The PDK used here is ASAP7 with modified .lib files: the timing, capacitance and power values were changed, while the .lef, .gds and wire RC files are unchanged. All results below are for the modified .lib, and differ from what the original PDK gives.

[config.mk]
export PLATFORM = asap7
export DESIGN_NAME = adder_subtractor
export DESIGN_NICKNAME = d
export VERILOG_FILES = /design/src/rtl/adder_subtractor.sv
export SDC_FILE = /design/constraint.sdc
export NUM_CORES = 1
export LEC_CHECK = 0
export BC_NLDM_LIB_FILES = /design/modified/asap7sc7p5t_AO_RVT_FF_nldm_211120.lib /design/modified/asap7sc7p5t_INVBUF_RVT_FF_nldm_220122.lib /design/modified/asap7sc7p5t_OA_RVT_FF_nldm_211120.lib /design/modified/asap7sc7p5t_SIMPLE_RVT_FF_nldm_211120.lib /design/modified/asap7sc7p5t_SEQ_RVT_FF_nldm_220123.lib
export BUFFER_PORTS_ARGS = -buffer_cell BUFx4_ASAP7_75t_R
export CORE_MARGIN = 2
export CORE_UTILIZATION = 30
export CORNER = BC
export DETAILED_ROUTE_END_ITERATION = 16
export SYNTH_ARGS = -nofsm -noshare
export SYNTH_HDL_FRONTEND = slang
export SYNTH_SLANG_ARGS = --single-unit
[constraint.sdc]
# times in ps, capacitances in fF
create_clock -name clk -period 610 [get_ports clk]
set_input_delay 91.5 -clock clk [delete_from_list [all_inputs] [get_ports clk]]
set_output_delay 91.5 -clock clk [all_outputs]
set_load 0.5 [all_outputs]
[src/rtl/adder_subtractor.sv]
`default_nettype none
// ============================================================================
// Module   : adder_subtractor
// Brief    : Registered two's-complement ripple adder/subtractor with flags.
// Revision : 1.0 - initial release
// ============================================================================
module adder_subtractor #(
    parameter int WIDTH = 8
) (
    input  logic             clk,
    input  logic             rst_n,
    input  logic             in_valid,
    input  logic [WIDTH-1:0] a,
    input  logic [WIDTH-1:0] b,
    input  logic             sub,
    output logic             out_valid,
    output logic [WIDTH-1:0] s,
    output logic             overflow,
    output logic             carry,
    output logic             zero,
    output logic             negative
);

    logic [WIDTH-1:0] w_bx;
    logic [WIDTH-1:0] w_sum;
    logic [WIDTH:0]   w_c;
    logic             w_overflow;

    logic             r_valid;
    logic [WIDTH-1:0] r_s;
    logic             r_overflow;
    logic             r_carry;
    logic             r_zero;
    logic             r_negative;

    // Subtraction is a + ~b + 1: invert b and inject the +1 as carry-in.
    assign w_bx   = b ^ {WIDTH{sub}};
    assign w_c[0] = sub;

    generate
        for (genvar gi = 0; gi < WIDTH; gi++) begin : g_fa
            assign w_sum[gi]  = a[gi] ^ w_bx[gi] ^ w_c[gi];
            assign w_c[gi+1]  = (a[gi] & w_bx[gi]) | (w_c[gi] & (a[gi] ^ w_bx[gi]));
        end
    endgenerate

    assign w_overflow = w_c[WIDTH] ^ w_c[WIDTH-1];

    always_ff @(posedge clk or negedge rst_n) begin
        if (!rst_n) begin
            r_valid    <= 1'b0;
            r_s        <= '0;
            r_overflow <= 1'b0;
            r_carry    <= 1'b0;
            r_zero     <= 1'b1;
            r_negative <= 1'b0;
        end else begin
            r_valid <= in_valid;
            // Result and flags hold their last value across idle cycles.
            if (in_valid) begin
                r_s        <= w_sum;
                r_overflow <= w_overflow;
                r_carry    <= w_c[WIDTH];
                r_zero     <= (w_sum == '0);
                r_negative <= w_sum[WIDTH-1];
            end
        end
    end

    assign out_valid = r_valid;
    assign s         = r_s;
    assign overflow  = r_overflow;
    assign carry     = r_carry;
    assign zero      = r_zero;
    assign negative  = r_negative;

endmodule
`default_nettype wire

[asap7_excerpts/config.mk]
# From asap7/config.mk (excerpt)
# A value set with ?= is a default, which the design's own settings replace.
export DONT_USE_CELLS          = *x1p*_ASAP7* *xp*_ASAP7*
export DONT_USE_CELLS          += SDF* ICG*
export PLACE_DENSITY ?= 0.60
export MIN_ROUTING_LAYER       ?= M2
export MIN_CLK_ROUTING_LAYER   ?= M4
export MAX_ROUTING_LAYER       ?= M7
[asap7_excerpts/tech.lef]
# From asap7/lef/asap7_tech_1x_201209.lef (excerpt)
LAYER M1
  TYPE ROUTING ;
  DIRECTION VERTICAL ;
  PITCH 0.036 ;
  WIDTH 0.018 ;
END M1
LAYER M2
  TYPE ROUTING ;
  DIRECTION HORIZONTAL ;
  WIDTH 0.018 ;
  PITCH 0.045 0.036 ;
END M2
LAYER M3
  TYPE ROUTING ;
  DIRECTION VERTICAL ;
  PITCH 0.036 ;
  WIDTH 0.018 ;
END M3
LAYER M4
  TYPE ROUTING ;
  DIRECTION HORIZONTAL ;
  PITCH 0.048 ;
  WIDTH 0.024 ;
END M4
LAYER M5
  TYPE ROUTING ;
  DIRECTION VERTICAL ;
  PITCH 0.048 ;
  WIDTH 0.024 ;
END M5
LAYER M6
  TYPE ROUTING ;
  DIRECTION HORIZONTAL ;
  PITCH 0.064 ;
  WIDTH 0.032 ;
END M6
LAYER M7
  TYPE ROUTING ;
  DIRECTION VERTICAL ;
  PITCH 0.064 ;
  WIDTH 0.032 ;
  TYPE ROUTING ;
  DIRECTION VERTICAL ;
END M7
# From asap7/lef/asap7sc7p5t_28_R_1x_220121a.lef (excerpt)
SITE asap7sc7p5t
  CLASS CORE ;
  SIZE 0.054 BY 0.270 ;
END asap7sc7p5t
[asap7_excerpts/setRC.tcl]
# From asap7/setRC.tcl (excerpt)
# Resistance in kohm and capacitance in fF, per um of wire. Final timing uses extracted values instead.
set_layer_rc -layer M2 -resistance 4.62311E-02 -capacitance 1.84542E-01
set_layer_rc -layer M3 -resistance 3.63251E-02 -capacitance 1.53955E-01
set_layer_rc -layer M4 -resistance 2.03083E-02 -capacitance 1.89434E-01
set_layer_rc -layer M5 -resistance 1.93005E-02 -capacitance 1.71593E-01
set_layer_rc -layer M6 -resistance 1.18619E-02 -capacitance 1.76146E-01
set_layer_rc -layer M7 -resistance 1.25311E-02 -capacitance 1.47030E-01
set_wire_rc -signal -resistance 3.23151E-02 -capacitance 1.73323E-01
set_wire_rc -clock -resistance 5.13971E-02 -capacitance 1.44549E-01
[asap7_excerpts/modified/cells.lib]
/* modified .lib: these are not the original PDK's values */
/* An excerpt, not the whole library; the values are the modified ones that the flow read. It holds,
   for a selection of cell families, the type with the most instances after synthesis of run 1. Some
   cells of the worst setup path after layout of run 1 are included. Some of that path's arcs have
   their delay table, with only the index points near the path's slews and loads. Of an arc's
   conditions, only those that set its delay on the path are kept. The other tables are samples, cut
   to their first index points. All files have the units and conditions of the first. Other cells,
   attributes and tables are omitted. */
/* /design/modified/asap7sc7p5t_AO_RVT_FF_nldm_211120.lib (modified) */
library (asap7sc7p5t_AO_RVT_FF_nldm_211120) {
  delay_model : table_lookup;
  capacitive_load_unit (1,ff);
  leakage_power_unit : "1pW";
  time_unit : "1ps";
  voltage_unit : "1V";
  input_threshold_pct_fall : 50;
  input_threshold_pct_rise : 50;
  nom_voltage : 0.77;
  output_threshold_pct_fall : 50;
  output_threshold_pct_rise : 50;
  slew_lower_threshold_pct_fall : 10;
  slew_lower_threshold_pct_rise : 10;
  slew_upper_threshold_pct_fall : 90;
  slew_upper_threshold_pct_rise : 90;
  lu_table_template (delay_template_7x7_x1) {
    variable_1 : input_net_transition;
    variable_2 : total_output_net_capacitance;
  }
  cell (AO21x1_ASAP7_75t_R) {
    area : 0.08748;
    leakage_power () {
      value : 72.9934;
    }
    pin (Y) {
      direction : output;
      function : "(A1 * A2) + (B)";
      timing () {
        related_pin : "A1";
        timing_sense : positive_unate;
        timing_type : combinational;
        cell_rise (delay_template_7x7_x1) {
          index_1 ("5, 10");
          index_2 ("0.72, 1.44, 2.88");
          values ( \
            "9.47523, 11.2232, 14.3541", \
            "10.1499, 11.9007, 15.0275" \
          );
        }
      }
    }
    pin (A1) {
      direction : input;
      capacitance : 0.582808;
      rise_capacitance : 0.582808;
      fall_capacitance : 0.574901;
    }
    pin (A2) {
      direction : input;
      capacitance : 0.596123;
      rise_capacitance : 0.596123;
      fall_capacitance : 0.595961;
    }
    pin (B) {
      direction : input;
      capacitance : 0.596395;
      rise_capacitance : 0.589209;
      fall_capacitance : 0.596395;
    }
  }
}
/* /design/modified/asap7sc7p5t_INVBUF_RVT_FF_nldm_220122.lib (modified) */
library (asap7sc7p5t_INVBUF_RVT_FF_nldm_211120) {
  lu_table_template (delay_template_7x7_x1) {
    variable_1 : input_net_transition;
    variable_2 : total_output_net_capacitance;
  }
  power_lut_template (power_template_7x7_x1) {
    variable_1 : input_transition_time;
    variable_2 : total_output_net_capacitance;
  }
  cell (BUFx2_ASAP7_75t_R) {
    area : 0.0729;
    leakage_power () {
      value : 109.593;
    }
    pin (Y) {
      direction : output;
      function : "A";
    }
    pin (A) {
      direction : input;
      capacitance : 0.536649;
      rise_capacitance : 0.536649;
      fall_capacitance : 0.536337;
    }
  }
  cell (BUFx4_ASAP7_75t_R) {
    area : 0.10206;
    pin (Y) {
      direction : output;
      function : "A";
      timing () {
        related_pin : "A";
        timing_sense : positive_unate;
        timing_type : combinational;
        cell_rise (delay_template_7x7_x1) {
          index_1 ("5, 10");
          index_2 ("2.88, 5.76, 11.52");
          values ( \
            "26.0156, 29.8832, 36.4054", \
            "28.2647, 32.2249, 38.8061" \
          );
        }
      }
    }
    pin (A) {
      direction : input;
      capacitance : 0.541228;
      rise_capacitance : 0.541228;
      fall_capacitance : 0.540785;
    }
  }
  cell (INVx1_ASAP7_75t_R) {
    area : 0.04374;
    leakage_power () {
      value : 28.0499;
    }
    pin (Y) {
      direction : output;
      function : "!A";
      timing () {
        related_pin : "A";
        timing_sense : negative_unate;
        timing_type : combinational;
        cell_rise (delay_template_7x7_x1) {
          index_1 ("10, 20, 40");
          index_2 ("1.44, 2.88");
          values ( \
            "8.68469, 12.4623", \
            "11.4391, 15.9136", \
            "15.2323, 21.2263" \
          );
        }
      }
      internal_power () {
        related_pin : "A";
        rise_power (power_template_7x7_x1) {
          index_1 ("5, 10, 20");
          index_2 ("0.72, 1.44");
          values ( \
            "0.165481, 0.17043", \
            "0.15933, 0.162308", \
            "0.161478, 0.162642" \
          );
        }
      }
    }
    pin (A) {
      direction : input;
      capacitance : 0.670042;
      rise_capacitance : 0.670004;
      fall_capacitance : 0.670042;
    }
  }
}
/* /design/modified/asap7sc7p5t_OA_RVT_FF_nldm_211120.lib (modified) */
library (asap7sc7p5t_OA_RVT_FF_nldm_211120) {
  lu_table_template (delay_template_7x7_x1) {
    variable_1 : input_net_transition;
    variable_2 : total_output_net_capacitance;
  }
  cell (OA21x2_ASAP7_75t_R) {
    area : 0.10206;
    leakage_power () {
      value : 158.647;
    }
    pin (Y) {
      direction : output;
      function : "(A1 * B) + (A2 * B)";
      timing () {
        related_pin : "B";
        timing_sense : positive_unate;
        timing_type : combinational;
        when : "(A1 * !A2)";
        cell_rise (delay_template_7x7_x1) {
          index_1 ("10, 20, 40, 80");
          index_2 ("1.44, 2.88");
          values ( \
            "19.1953, 22.0506", \
            "21.2034, 24.0546", \
            "24.3186, 27.2441", \
            "28.802, 31.7865" \
          );
        }
      }
    }
    pin (A1) {
      direction : input;
      capacitance : 0.587439;
      rise_capacitance : 0.579614;
      fall_capacitance : 0.587439;
    }
    pin (A2) {
      direction : input;
      capacitance : 0.616065;
      rise_capacitance : 0.616065;
      fall_capacitance : 0.616;
    }
    pin (B) {
      direction : input;
      capacitance : 0.604505;
      rise_capacitance : 0.604505;
      fall_capacitance : 0.597789;
    }
  }
}
/* /design/modified/asap7sc7p5t_SIMPLE_RVT_FF_nldm_211120.lib (modified) */
library (asap7sc7p5t_SIMPLE_RVT_FF_nldm_250407) {
  lu_table_template (delay_template_7x7) {
    variable_1 : input_net_transition;
    variable_2 : total_output_net_capacitance;
  }
  power_lut_template (power_template_7x7) {
    variable_1 : input_transition_time;
    variable_2 : total_output_net_capacitance;
  }
  cell (AND4x1_ASAP7_75t_R) {
    area : 0.10206;
    cell_leakage_power : 77.8867;
    leakage_power () {
      value : 77.8867;
    }
    pin (Y) {
      direction : output;
      function : "(A * B * C * D)";
      timing () {
        related_pin : "A";
        timing_sense : positive_unate;
        timing_type : combinational;
        cell_rise (delay_template_7x7) {
          index_1 ("5, 10");
          index_2 ("0.72, 1.44, 2.88");
          values ( \
            "14.6564, 16.8781, 20.6075", \
            "15.5478, 17.7684, 21.4885" \
          );
        }
      }
    }
    pin (A) {
      direction : input;
      capacitance : 0.756228;
      rise_capacitance : 0.754846;
      fall_capacitance : 0.756228;
    }
    pin (B) {
      direction : input;
      capacitance : 0.705938;
      rise_capacitance : 0.705938;
      fall_capacitance : 0.693813;
    }
    pin (C) {
      direction : input;
      capacitance : 0.703928;
      rise_capacitance : 0.703928;
      fall_capacitance : 0.690727;
    }
    pin (D) {
      direction : input;
      capacitance : 0.724564;
      rise_capacitance : 0.724564;
      fall_capacitance : 0.710525;
    }
  }
  cell (FAx1_ASAP7_75t_R) {
    area : 0.20412;
    cell_leakage_power : 181.788;
    leakage_power () {
      value : 181.788;
    }
    pin (CON) {
      direction : output;
      function : "(!A * !B) + (!A * !CI) + (!B * !CI)";
      timing () {
        related_pin : "CI";
        timing_sense : negative_unate;
        timing_type : combinational;
        when : "(A * !B)";
        cell_fall (delay_template_7x7) {
          index_1 ("5, 10, 20, 40, 80");
          index_2 ("0.72, 1.44, 2.88");
          values ( \
            "12.3079, 15.7129, 22.3763", \
            "13.9312, 17.3628, 24.0576", \
            "17.1866, 20.7266, 27.4397", \
            "21.5676, 26.2341, 34.1246", \
            "27.1093, 33.1689, 43.5678" \
          );
        }
      }
      internal_power () {
        related_pin : "CI";
        rise_power (power_template_7x7) {
          index_1 ("5, 10");
          index_2 ("0.72, 1.44");
          values ( \
            "0.479227, 0.482527", \
            "0.472174, 0.47735" \
          );
        }
      }
    }
    pin (SN) {
      direction : output;
      function : "(A * B * !CI) + (A * !B * CI) + (!A * B * CI) + (!A * !B * !CI)";
    }
    pin (A) {
      direction : input;
      capacitance : 2.5541;
      rise_capacitance : 2.5541;
      fall_capacitance : 2.55175;
    }
    pin (B) {
      direction : input;
      capacitance : 2.80247;
      rise_capacitance : 2.79839;
      fall_capacitance : 2.80247;
    }
    pin (CI) {
      direction : input;
      capacitance : 2.06411;
      rise_capacitance : 2.0613;
      fall_capacitance : 2.06411;
    }
  }
  cell (NAND2x1_ASAP7_75t_R) {
    area : 0.08748;
    cell_leakage_power : 67.181;
    leakage_power () {
      value : 67.181;
    }
    pin (Y) {
      direction : output;
      function : "(!A) + (!B)";
      timing () {
        related_pin : "A";
        timing_sense : negative_unate;
        timing_type : combinational;
        cell_rise (delay_template_7x7) {
          index_1 ("20, 40, 80");
          index_2 ("0.72, 1.44, 2.88");
          values ( \
            "12.7861, 15.2785, 19.5146", \
            "17.1522, 20.3555, 25.8749", \
            "23.5322, 27.7339, 35.0034" \
          );
        }
      }
    }
    pin (A) {
      direction : input;
      capacitance : 1.21925;
      rise_capacitance : 1.21925;
      fall_capacitance : 1.1812;
    }
    pin (B) {
      direction : input;
      capacitance : 1.22102;
      rise_capacitance : 1.2192;
      fall_capacitance : 1.22102;
    }
  }
  cell (TIEHIx1_ASAP7_75t_R) {
    area : 0.04374;
    cell_leakage_power : 0.709174;
    leakage_power () {
      value : 0.709174;
    }
    pin (H) {
      direction : output;
      function : "1";
    }
  }
  cell (XNOR2x2_ASAP7_75t_R) {
    area : 0.16038;
    pin (Y) {
      direction : output;
      function : "(A * B) + (!A * !B)";
      timing () {
        related_pin : "A";
        timing_sense : negative_unate;
        timing_type : combinational;
        when : "!B";
        cell_fall (delay_template_7x7) {
          index_1 ("20, 40");
          index_2 ("1.44, 2.88, 5.76");
          values ( \
            "38.6798, 42.1944, 48.0126", \
            "43.1202, 46.6353, 52.4428" \
          );
        }
      }
    }
    pin (A) {
      direction : input;
      capacitance : 1.3528;
      rise_capacitance : 1.34479;
      fall_capacitance : 1.3528;
    }
    pin (B) {
      direction : input;
      capacitance : 1.26792;
      rise_capacitance : 1.26792;
      fall_capacitance : 1.14777;
    }
  }
  cell (XOR2x2_ASAP7_75t_R) {
    area : 0.16038;
    cell_leakage_power : 157.72;
    leakage_power () {
      value : 157.72;
    }
    pin (Y) {
      direction : output;
      function : "(A * !B) + (!A * B)";
    }
    pin (A) {
      direction : input;
      capacitance : 1.24478;
      rise_capacitance : 1.1484;
      fall_capacitance : 1.24478;
    }
    pin (B) {
      direction : input;
      capacitance : 1.35217;
      rise_capacitance : 1.35217;
      fall_capacitance : 1.344;
    }
  }
}
/* /design/modified/asap7sc7p5t_SEQ_RVT_FF_nldm_220123.lib (modified) */
library (asap7sc7p5t_SEQ_RVT_FF_nldm_220123) {
  lu_table_template (delay_template_7x7) {
    variable_1 : input_net_transition;
    variable_2 : total_output_net_capacitance;
  }
  power_lut_template (passive_power_template_7x1) {
    variable_1 : input_transition_time;
  }
  cell (DFFASRHQNx1_ASAP7_75t_R) {
    area : 0.37908;
    leakage_power () {
      value : 160.164;
    }
    pin (QN) {
      direction : output;
      function : "IQN";
      timing () {
        related_pin : "CLK";
        timing_sense : non_unate;
        timing_type : rising_edge;
        cell_rise (delay_template_7x7) {
          index_1 ("5, 10");
          index_2 ("0.72, 1.44, 2.88");
          values ( \
            "54.3075, 59.4994, 68.0689", \
            "56.5347, 61.7415, 70.3151" \
          );
        }
      }
    }
    pin (CLK) {
      direction : input;
      capacitance : 0.644035;
      rise_capacitance : 0.644035;
      fall_capacitance : 0.643786;
      internal_power () {
        when : "(!D * !RESETN * !SETN * !QN)";
        rise_power (passive_power_template_7x1) {
          index_1 ("5, 10, 20");
          values ( \
            "0.351225, 0.346143, 0.341221" \
          );
        }
      }
    }
    pin (D) {
      direction : input;
      capacitance : 0.797989;
      rise_capacitance : 0.797989;
      fall_capacitance : 0.794254;
    }
    pin (RESETN) {
      direction : input;
      capacitance : 1.02772;
      rise_capacitance : 1.02772;
      fall_capacitance : 1.02439;
    }
    pin (SETN) {
      direction : input;
      capacitance : 1.49051;
      rise_capacitance : 1.4875;
      fall_capacitance : 1.49051;
    }
    ff (IQN,IQNN) {
      clear : "!SETN";
      clocked_on : "CLK";
      next_state : "!D";
      preset : "!RESETN";
    }
  }
}
Results with the modified .lib:
==> Yosys cells after proc, flatten, opt, wreduce, memory -nomap -nowiden <==
Index checks and enable logic that the tools add are counted.
{ "totals": {"wordCells": 49, "inputBits": 20, "regBits": 13, "output_inout_bits": 13} }
{ "classes": {"n_reduce_logical": 1, "n_bitwise": 42} }
{ "ops": {"columns": ["op", "n"], "rows": [
  ["1-bit XOR", 17],
  ["1-bit AND", 16],
  ["8-bit zero test", 1],
  ["1-bit OR", 8],
  ["8-bit XOR", 1]
]} }

==> Longest topological paths before layout <==
Gate-level depths: netlist of run 1.
{ "depth": {"ltp_word": 19, "ltp_mapped": 15, "mapped_depth_nobuf": 14} }

==> Least setup slack after synthesis of run 1 <==
Ideal clock, no wire load.
{ "synth_timing": {"path_kind": "in2reg", "startpoint": "input sub", "endpoint": "register r_s[7], in the netlist s[7]", "arrival_time_ps": 453.7, "path_stages": 14, "slack_ps": 134.5, "t_required_ps": 588.2, "setup_time_ps": 21.8, "n_path_buf": 1, "cell_sequence": "BUFx12f XNOR2x2 FAx1 FAx1 INVx1 FAx1 INVx1 FAx1 INVx1 FAx1 FAx1 FAx1 NAND2x1 OA21x2"} }
{ "synth_via": {"elab_chain_cells": 17, "word_cells_on_any_way": 31, "cone_classes": "bitwise (31)"} }
{ "synth_rtl": {"columns": ["element", "line_no", "text"], "rows": [
  ["start, declared", "15", "input logic sub,"],
  ["8-bit XOR", "37", "assign w_bx = b ^ {WIDTH{sub}};"],
  ["1-bit XOR", "43", "assign w_c[gi+1] = (a[gi] & w_bx[gi]) | (w_c[gi] & (a[gi] ^ w_bx[gi]));"],
  ["1-bit AND", "43", null],
  ["1-bit OR", "43", null],
  ["1-bit AND", "43", null],
  ["1-bit OR", "43", null],
  ["1-bit AND", "43", null],
  ["1-bit OR", "43", null],
  ["1-bit AND", "43", null],
  ["1-bit OR", "43", null],
  ["1-bit AND", "43", null],
  ["1-bit OR", "43", null],
  ["1-bit AND", "43", null],
  ["1-bit OR", "43", null],
  ["1-bit AND", "43", null],
  ["1-bit OR", "43", null],
  ["1-bit XOR (*)", "42", "assign w_sum[gi] = a[gi] ^ w_bx[gi] ^ w_c[gi];"],
  ["end signal, assigned", "61", "r_s <= w_sum;"],
  ["end, declared", "30", "logic [WIDTH-1:0] r_s;"]
]} }
Mark *: on every way between the ends. The rest lies on a longest branch, timed or not.
A chain may end at the register's enable or synchronous reset.

==> Worst setup path in the final report of run 1 <==
Ends and elaborated chain as after synthesis.

==> Use of the excerpt's cells after synthesis of run 1 <==
{ "synth_cells_by_type": {"columns": ["cell_type", "n", "total_area_um2"], "rows": [
  ["INVx1", 23, 1.006],
  ["DFFASRHQNx1", 12, 4.549],
  ["OA21x2", 8, 0.816],
  ["NAND2x1", 8, 0.700],
  ["FAx1", 7, 1.429],
  ["XOR2x2", 4, 0.642],
  ["XNOR2x2", 3, 0.481],
  ["AND4x1", 3, 0.306],
  ["AO21x1", 2, 0.175],
  ["BUFx2", 2, 0.146],
  ["TIEHIx1", 1, 0.044],
  ["other types (8)", 9, 1.196],
  ["total", 82, 11.489]
]} }

==> Slew, load and delay along the final worst setup path of run 1 <==
With extracted wires. A load is pins plus wire; the timer also models wire resistance, so a delay can differ from the table's value at that load.
{ "layout_launch": {"path_kind": "in2reg", "port_arrival_ps": 91.5} }
{ "layout_arcs": {"columns": ["cell_type", "arc", "edge_in_out", "wire_delay_in_ps", "in_slew_ps", "load_fF", "arc_delay_ps", "out_arrival_ps"], "rows": [
  ["BUFx4", "A -> Y", "rise -> rise", 0.1, 0.2, 10.43, 32.5, 124.1],
  ["XNOR2x2", "A -> Y", "rise -> fall", 1.0, 31.4, 2.88, 44.6, 169.7],
  ["FAx1", "B -> CON", "fall -> rise", 0.2, 17.2, 2.14, 29.1, 199.0],
  ["FAx1", "CI -> CON", "rise -> fall", 0.2, 44.1, 0.75, 22.4, 221.6],
  ["INVx1", "A -> Y", "fall -> rise", 0.1, 29.3, 2.11, 15.5, 237.2],
  ["FAx1", "CI -> CON", "rise -> fall", 0.1, 19.8, 0.73, 17.2, 254.5],
  ["INVx1", "A -> Y", "fall -> rise", 0.0, 22.1, 2.09, 13.9, 268.4],
  ["FAx1", "CI -> CON", "rise -> fall", 0.1, 17.9, 0.69, 16.3, 284.9],
  ["INVx1", "A -> Y", "fall -> rise", 0.0, 21.3, 2.09, 13.7, 298.6],
  ["FAx1", "CI -> CON", "rise -> fall", 0.1, 17.6, 2.83, 26.4, 325.1],
  ["FAx1", "B -> CON", "fall -> rise", 0.1, 40.3, 4.37, 50.1, 375.2],
  ["FAx1", "B -> SN", "rise -> fall", 0.3, 75.4, 2.27, 73.0, 448.6],
  ["NAND2x1", "A -> Y", "fall -> rise", 0.2, 56.7, 0.78, 20.1, 468.8],
  ["OA21x2", "B -> Y", "rise -> rise", 0.1, 20.5, 0.83, 20.1, 489.0]
]} }
{ "layout_capture": {"arrival_time_ps": 489.0, "t_required_ps": 638.1, "slack_ps": 149.1} }

Results with the modified .lib:
==> flow_summary.yaml, run 1 <==
status:
  status: "complete, no violations"
layout:
  regArea_um2: 4.55
  fin_nets: 153
  area_growth_pct: 40.9
  design_area_um2: 16.2
  drive_above_1_share: 0.435
  nFillCells: 203
  multi_input_area_um2: 5.26
  finalCoreUtilization: 0.447
  antennaDiodeCount: 0
timing:
  max_freq_mhz: 2170
  worst_slack_ps: 149
  tightest_slew_ps: 75.4
  report.final.slew_viol_count: 0
  finalClockSkew_ps: 0
  fin_crit_sh: 0.756
  fin_hold_ws_ps: 44.0
  finalSetupViolCount: 0
  relSlewSlack: 0.764
  tns_ps: 0
  hold_viol: 0
  min_period_ps: 461
  rsz0062_at_grt: "no"
route:
  wl_um: 231
  wl_m4_um: 29
  final_antenna_net_count: 0
  vias: 771
  drt_iter0_markers: 9
  highest_layer: "M5"
  drt-pass1-iter-count: 2
  wl_m3_um: 92
  vias_per_cell: 4.59
  route.detailed.drc: 0
  drt-wirelength-per-cell_um: 1.38
  wl_m2_um: 88
worst_setup_path:
  setup.worst_path.class: "primary input to flip-flop"
  crit_start: "sub"
  crit_slowest_cell: "FAx1"
  cp-end-kind: "flip-flop"
  crit_fanout: 8
  path_common_cell: "FAx1"
  arrival_ps: 489
  r2r_slack_ps: 500
  reg2reg_to: "s[7]"
  crit_chain: "BUFx4 -> XNOR2x2 -> FAx1 -> FAx1 -> INVx1 -> FAx1 -> INVx1 -> FAx1 -> INVx1 -> FAx1 -> FAx1 -> FAx1 -> NAND2x1 -> OA21x2"
  reg2reg_depth: 2
  critPathMaxStageDelay_ps: 73
  critical_path.startpoint_type: "primary input"
  r2r_start: "s[7]"
  cp.required_ps: 638
clocking:
  holdBufCountCts: 0
  cts_inserted_buffers: 3
  cts_resized: 0
  cts.sinks: 12
  cts_setup_buffers: 0
  htree_levels: 1
  clk_path_buf_depth: 2
  clk_pin_slew_worst_paths_ps: 26
  tritoncts: "built"
  cts_root_buf: "BUFx2"
  clock_latency_ps: 45
placed_design:
  pre_cts_ws_ps: 93.0
  gp_congestion: 0.478
  place_area_um2: 16.0
  portBuffers: 32
  dp_hpwl_um: 213
die:
  die_h_um: 10.2
  row_count: 22
  io_pins: 33
  die_w_um: 10.2
  start_util: 0.317
  core-area_um2: 36.2
  die_area_um2: 104
power:
  vdd_drop_max_uv: 1240
  p_per_area_nw_per_um2: 6030
  p_leak_nw: 9.46
global_route:
  grt_max_degree: 22
  overflow: 0
  grt_util_all_layers: 0.0293
  first_global_vias: 805
  grt_first_pass_wirelength_um: 375
yosys:
  synthCells: 82
  yosys_warnings: 1
  ys_async_sr_fraction: 1.00
  ys.flop_type: "DFFASRHQNx1"
  avgSynthCellArea_um2: 0.140
  ys_seq_elements: 12
  yosysSeqAreaShare: 0.396
  syn_area_um2: 11.5
  synthDistinctLibCells: 19
job:
  drv_cap: 0
worst_hold_path:
  min_path_type: "primary input to asynchronous set/reset pin"
metal layers:
layer / track usage / vias to the layer above
M1: - / 297
M2: 0.0574 / 405
M3: 0.0501 / 54
M4: 0.0176 / 15
M5: 0.0206 / 0
M6: 0 / 0
M7: 0 / -
cells in the final DEF (no fill, tap or decap), types with 4 or more instances in the layout:
| master | count |
|---|---|
| XOR2x2 | 4 |
| BUFx4 | 32 |
| NAND2x1 | 8 |
| INVx1 | 23 |
| TIEHIx1 | 12 |
| DFFASRHQNx1 | 12 |
| FAx1 | 7 |
| OA21x2 | 8 |
synth_stat cells (2+ instances only):
cell type	instances	area, um2
FAx1	7	1.43
XNOR2x2	3	0.481
AND2x2	2	0.175
INVx1	23	1.01
OA21x2	8	0.816
DFFASRHQNx1	12	4.55
NAND2x1	8	0.700
AO21x1	2	0.175
XOR2x2	4	0.642
AND4x1	3	0.306
BUFx2	2	0.146
worst max path at each step:
stage	depth (start not counted)	to
finish	14	s[7]
global route	14	s[7]
floorplan	14	s[7]
CTS	14	s[7]
detailed placement	14	s[7]
global placement	14	s[7]
flip-flops by register name (all words and copies together), names as in the netlist:
register,count
carry,1
s,8
zero,1
overflow,1
out_valid,1
stage by stage:
step	std cells	total power, W
final	168	0.0000975
after global routing	168	0.000102
after CTS	168	0.0000987
after detailed placement	165	0.0000834
after global placement	165	0.0000830
after floorplan	93	0.0000672
area by class of cell:
type | instances | share of cell area
Multi-Input combinational cell | 41 | 0.325
Clock buffer | 3 | 0.0135
Sequential cell | 12 | 0.281
Tap cell | 44 | 0.0793
Timing Repair Buffer | 32 | 0.202
Inverter | 24 | 0.0667
Tie cell | 12 | 0.0324
worst max-delay path, delay by kind of cell:
kind	cells	cell delay, ps
fa+ha+maj	7	234
buf+inv	4	76
compound gates	1	20
xor+xnor	1	45
simple gates	1	20
cell families after synthesis:
group | after synthesis | synth area share
AO/OA/AOI/OAI | 12 | 0.110
XOR/XNOR | 8 | 0.113
other | 1 | 0.00381
buffers and inverters | 28 | 0.142
adder cells (fa/ha/maj) | 7 | 0.124
flip-flops | 12 | 0.396
AND/OR/NAND/NOR | 14 | 0.110
power breakdown:
group          switching (W)  internal, W
logic              0.0000222    0.0000238
registers         0.00000157    0.0000339
clock network      0.0000106   0.00000537
Power figures use the tool's default switching activity.
==> run 2: changes to the inputs <==
Clock period 610 ps to 450 ps, I/O delays scaled along.
Results with the modified .lib:
==> flow_summary.yaml, run 2 (synthesized netlist as in run 1, its figures left out) <==
status:
  status: "complete, no violations"
layout:
  final_cell_mix: "BUFx4 (32), INVx1 (23), DFFASRHQNx1 (12), TIEHIx1 (12)"
  largest_reg_flops: 8
  instances_no_fill: 171
  final_common_cell: "BUFx4"
  fin_nets: 156
  antennaDiodeCount: 0
  drive_above_1_share: 0.449
  area_growth_pct: 43.1
route:
  wl_m3_um: 90
  drt-wirelength-per-cell_um: 1.32
  drt_iter0_markers: 8
  wl_m4_um: 32
  highest_layer: "M5"
  vias: 762
  drt-pass1-iter-count: 2
  route.detailed.drc: 0
  wl_m2_um: 83
  wl_um: 225
  vias_per_cell: 4.46
  final_antenna_net_count: 0
die:
  die_w_um: 10.2
  core-area_um2: 36.2
  row_count: 22
  io_pins: 33
  start_util: 0.317
  die_area_um2: 104
  die_h_um: 10.2
worst_setup_path:
  path_buf_inv: 4
  setup.worst_path.class: "primary input to flip-flop"
  crit_chain: "BUFx4 -> XNOR2x2 -> FAx1 -> FAx1 -> INVx1 -> FAx1 -> INVx1 -> FAx1 -> INVx1 -> FAx1 -> FAx1 -> FAx1 -> NAND2x1 -> OA21x2"
  crit_slowest_cell: "FAx1"
  arrival_ps: 437
  crit_fanout: 4
  critPathMaxStageDelay_ps: 64
  cp-end-kind: "flip-flop"
  path_common_cell: "FAx1"
  cp.required_ps: 477
  critical_path.top_delay_family: "adder cells"
  critical_path.startpoint_type: "primary input"
timing:
  min_period_ps: 410
  relSlewSlack: 0.806
  finalClockSkew_ps: 0
  tightest_slew_ps: 62.0
  tns_ps: 0
  max_freq_mhz: 2440
  fin_crit_sh: 0.911
  worst_slack_ps: 40.2
  finalSetupViolCount: 0
  rsz0062_at_grt: "no"
  report.final.slew_viol_count: 0
  hold_viol: 0
global_route:
  grt_max_degree: 22
  grt_util_all_layers: 0.0289
  grt_first_pass_wirelength_um: 370
  first_global_vias: 822
  overflow: 0
clocking:
  holdBufCountCts: 0
  clk_path_buf_depth: 2
  cts_resized: 0
  tritoncts: "built"
  clock_latency_ps: 44
  cts_root_buf: "BUFx2"
  cts.sinks: 12
  clk_pin_slew_worst_paths_ps: 25
  cts_inserted_buffers: 3
  cts_setup_buffers: 0
  htree_levels: 1
placed_design:
  pre_cts_ws_ps: -12.4
  gp_congestion: 0.506
  portBuffers: 32
  dp_cells: 168
  dp_hpwl_um: 215
job:
  drv_cap: 0
power:
  p_per_area_nw_per_um2: 8060
  p_total_w: 0.000133
  p_leak_nw: 9.71
  vdd_drop_max_uv: 1660
worst_hold_path:
  min_path_type: "primary input to asynchronous set/reset pin"
-- run 2: per-layer routing --
layer | vias up | GRT usage
M3 | 40 | 0.0501
M4 | 14 | 0.0208
M1 | 302 | -
M5 | 0 | 0.0206
M2 | 406 | 0.0529
M7 | - | 0
M6 | 0 | 0
-- run 2: final timing paths --
kind	startpoint	to	slack, ps	depth (start not counted)
max	sub	s[7]	40	14
min	rst_n	s[1]	20	1
max reg2reg	s[7]	s[7]	341	2
min reg2reg	s[6]	s[6]	58	2
max in group asynchronous	rst_n	zero	396	1
min in group clk	in_valid	out_valid	41	1
-- run 2: cell type report --
cell class                 instances  area, um2
sequential                        12       4.55
fill                             198       19.8
timing repair buffer              35       3.53
clock buffer                       3      0.219
tie                               12      0.525
multi-input combinational         41       5.26
inverter                          24       1.08
tap                               44       1.28
-- run 2: power breakdown --
| group | total [W] | switching [W] | internal, W |
|---|---|---|---|
| clock network | 0.0000210 | 0.0000137 | 0.00000726 |
| logic | 0.0000634 | 0.0000303 | 0.0000331 |
| registers | 0.0000481 | 0.00000213 | 0.0000460 |
| total | 0.000133 | 0.0000461 | 0.0000864 |
-- run 2: metrics by stage --
step / hold slack [ps] / cell area (um2) / util
6_report: 20.3 / 16.4 / 0.454
5_1_grt: 17.8 / 16.4 / 0.454
4_1_cts: 19.8 / 16.4 / 0.454
3_5_place_dp: 57.7 / 16.2 / 0.448
3_3_place_gp: 56.9 / 16.2 / 0.448
2_1_floorplan: 29.6 / 12.0 / -
==> run 3: changes to the inputs <==
Settings changed: REMOVE_ABC_BUFFERS set to 1.
Results with the modified .lib:
==> flow_summary.yaml, run 3 (synthesized netlist as in run 1, its figures left out) <==
layout:
  fin_nets: 156
  final_cell_mix: "BUFx4 (32), INVx1 (23), DFFASRHQNx1 (12), TIEHIx1 (12)"
  largest_reg_flops: 8
  multi_input_area_um2: 5.26
  final_common_cell: "BUFx4"
  regArea_um2: 4.55
  antennaDiodeCount: 0
  nFillCells: 212
  instances_no_fill: 171
  area_growth_pct: 43.1
  drive_above_1_share: 0.449
placed_design:
  dp_cells: 168
  gp_congestion: 0.487
  portBuffers: 32
  dp_hpwl_um: 221
  pre_cts_ws_ps: -18.4
route:
  drt-wirelength-per-cell_um: 1.39
  final_antenna_net_count: 0
  vias: 770
  route.detailed.drc: 0
  wl_um: 238
  drt-pass1-iter-count: 2
  vias_per_cell: 4.50
  drt_iter0_markers: 17
status:
  status: "complete, no violations"
worst_setup_path:
  critical_path.top_delay_family: "adder cells"
  reg2reg_depth: 2
  crit_start: "sub"
  crit_chain: "BUFx4 -> XNOR2x2 -> FAx1 -> FAx1 -> INVx1 -> FAx1 -> INVx1 -> FAx1 -> INVx1 -> FAx1 -> FAx1 -> FAx1 -> NAND2x1 -> OA21x2"
  crit_fanout: 3
  path_common_cell: "FAx1"
  cp.depth: 14
  cp-end-kind: "flip-flop"
  path_buf_inv: 4
  crit_slowest_cell: "FAx1"
  r2r_slack_ps: 339
  cp-endpoint: "s[7]"
  critical_path.startpoint_type: "primary input"
  arrival_ps: 442
  reg2reg_to: "s[7]"
  critPathMaxStageDelay_ps: 68
  cp.required_ps: 478
  setup.worst_path.class: "primary input to flip-flop"
  r2r_start: "s[7]"
clocking:
  tritoncts: "built"
  cts_resized: 0
  cts_inserted_buffers: 3
  cts_root_buf: "BUFx2"
  cts.sinks: 12
  clk_path_buf_depth: 2
  cts_setup_buffers: 0
  clock_latency_ps: 45
  holdBufCountCts: 0
  clk_pin_slew_worst_paths_ps: 25
  htree_levels: 1
die:
  start_util: 0.317
  core-area_um2: 36.2
  row_count: 22
  die_area_um2: 104
  die_h_um: 10.2
  io_pins: 33
  die_w_um: 10.2
timing:
  report.final.slew_viol_count: 0
  max_freq_mhz: 2410
  hold_viol: 0
  worst_slack_ps: 35.7
  finalClockSkew_ps: 0
  finalSetupViolCount: 0
  relSlewSlack: 0.793
  rsz0062_at_grt: "no"
  fin_crit_sh: 0.921
  tightest_slew_ps: 66.3
  min_period_ps: 414
global_route:
  first_global_vias: 852
  overflow: 0
  grt_util_all_layers: 0.0302
  grt_max_degree: 22
  grt_first_pass_wirelength_um: 388
power:
  vdd_drop_max_uv: 1800
  p_leak_nw: 9.71
  p_per_area_nw_per_um2: 8120
job:
  drv_cap: 0
worst_hold_path:
  min_path_type: "primary input to asynchronous set/reset pin"
==> run 3: cell counts in the layout (fill, tap and decap cells not counted) <==
No cell type changed its count.
==> run 3: worst min-delay path by stage <==
stage	start	to	slack, ps	depth (start not counted)
after global placement	zero	zero	57	2
after floorplan	rst_n	zero	30	0
after global routing	rst_n	s[1]	17	1
after detailed placement	zero	zero	57	2
final	rst_n	s[1]	20	1
after CTS	rst_n	s[0]	19	1
==> run 3: through the flow <==
| step | hold WS [ps] | total power (W) | setup TNS (ps) | cell area, um2 | utilization |
|---|---|---|---|---|---|
| global route | 17.0 | 0.000140 | 0 | 16.4 | 0.454 |
| floorplan | 29.6 | 0.0000876 | 0 | 11.4 | - |
| detailed placement | 56.9 | 0.000114 | -28.7 | 16.2 | 0.448 |
| CTS | 19.0 | 0.000135 | 0 | 16.4 | 0.454 |
| global placement | 56.7 | 0.000114 | -14.4 | 16.2 | 0.448 |
| finish | 20.1 | 0.000134 | 0 | 16.4 | 0.454 |
==> run 3: area by class of cell <==
cell class | count | share of cell area
Sequential cell | 12 | 0.277
Clock buffer | 3 | 0.0133
Tap cell | 44 | 0.0780
Multi-Input combinational cell | 41 | 0.320
Tie cell | 12 | 0.0319
Inverter | 24 | 0.0656
Timing Repair Buffer | 35 | 0.215
==> run 3: power breakdown <==
part	internal (W)	total, W	leakage (nW)	switching, W
registers	0.0000460	0.0000481	1.19	0.00000211
logic	0.0000332	0.0000639	8.36	0.0000307
clock network	0.00000727	0.0000216	0.164	0.0000143
total	0.0000864	0.000134	9.71	0.0000472
==> run 3: per-layer routing <==
layer | global-route usage | routed length, um | vias up | share of wire
M7 | 0 | 0 | - | 0
M6 | 0 | 0 | 0 | 0
M5 | 0.0227 | 24 | 0 | 0.10
M4 | 0.0148 | 24 | 20 | 0.10
M3 | 0.0586 | 107 | 45 | 0.45
M2 | 0.0533 | 81 | 403 | 0.34
M1 | - | - | 302 | -
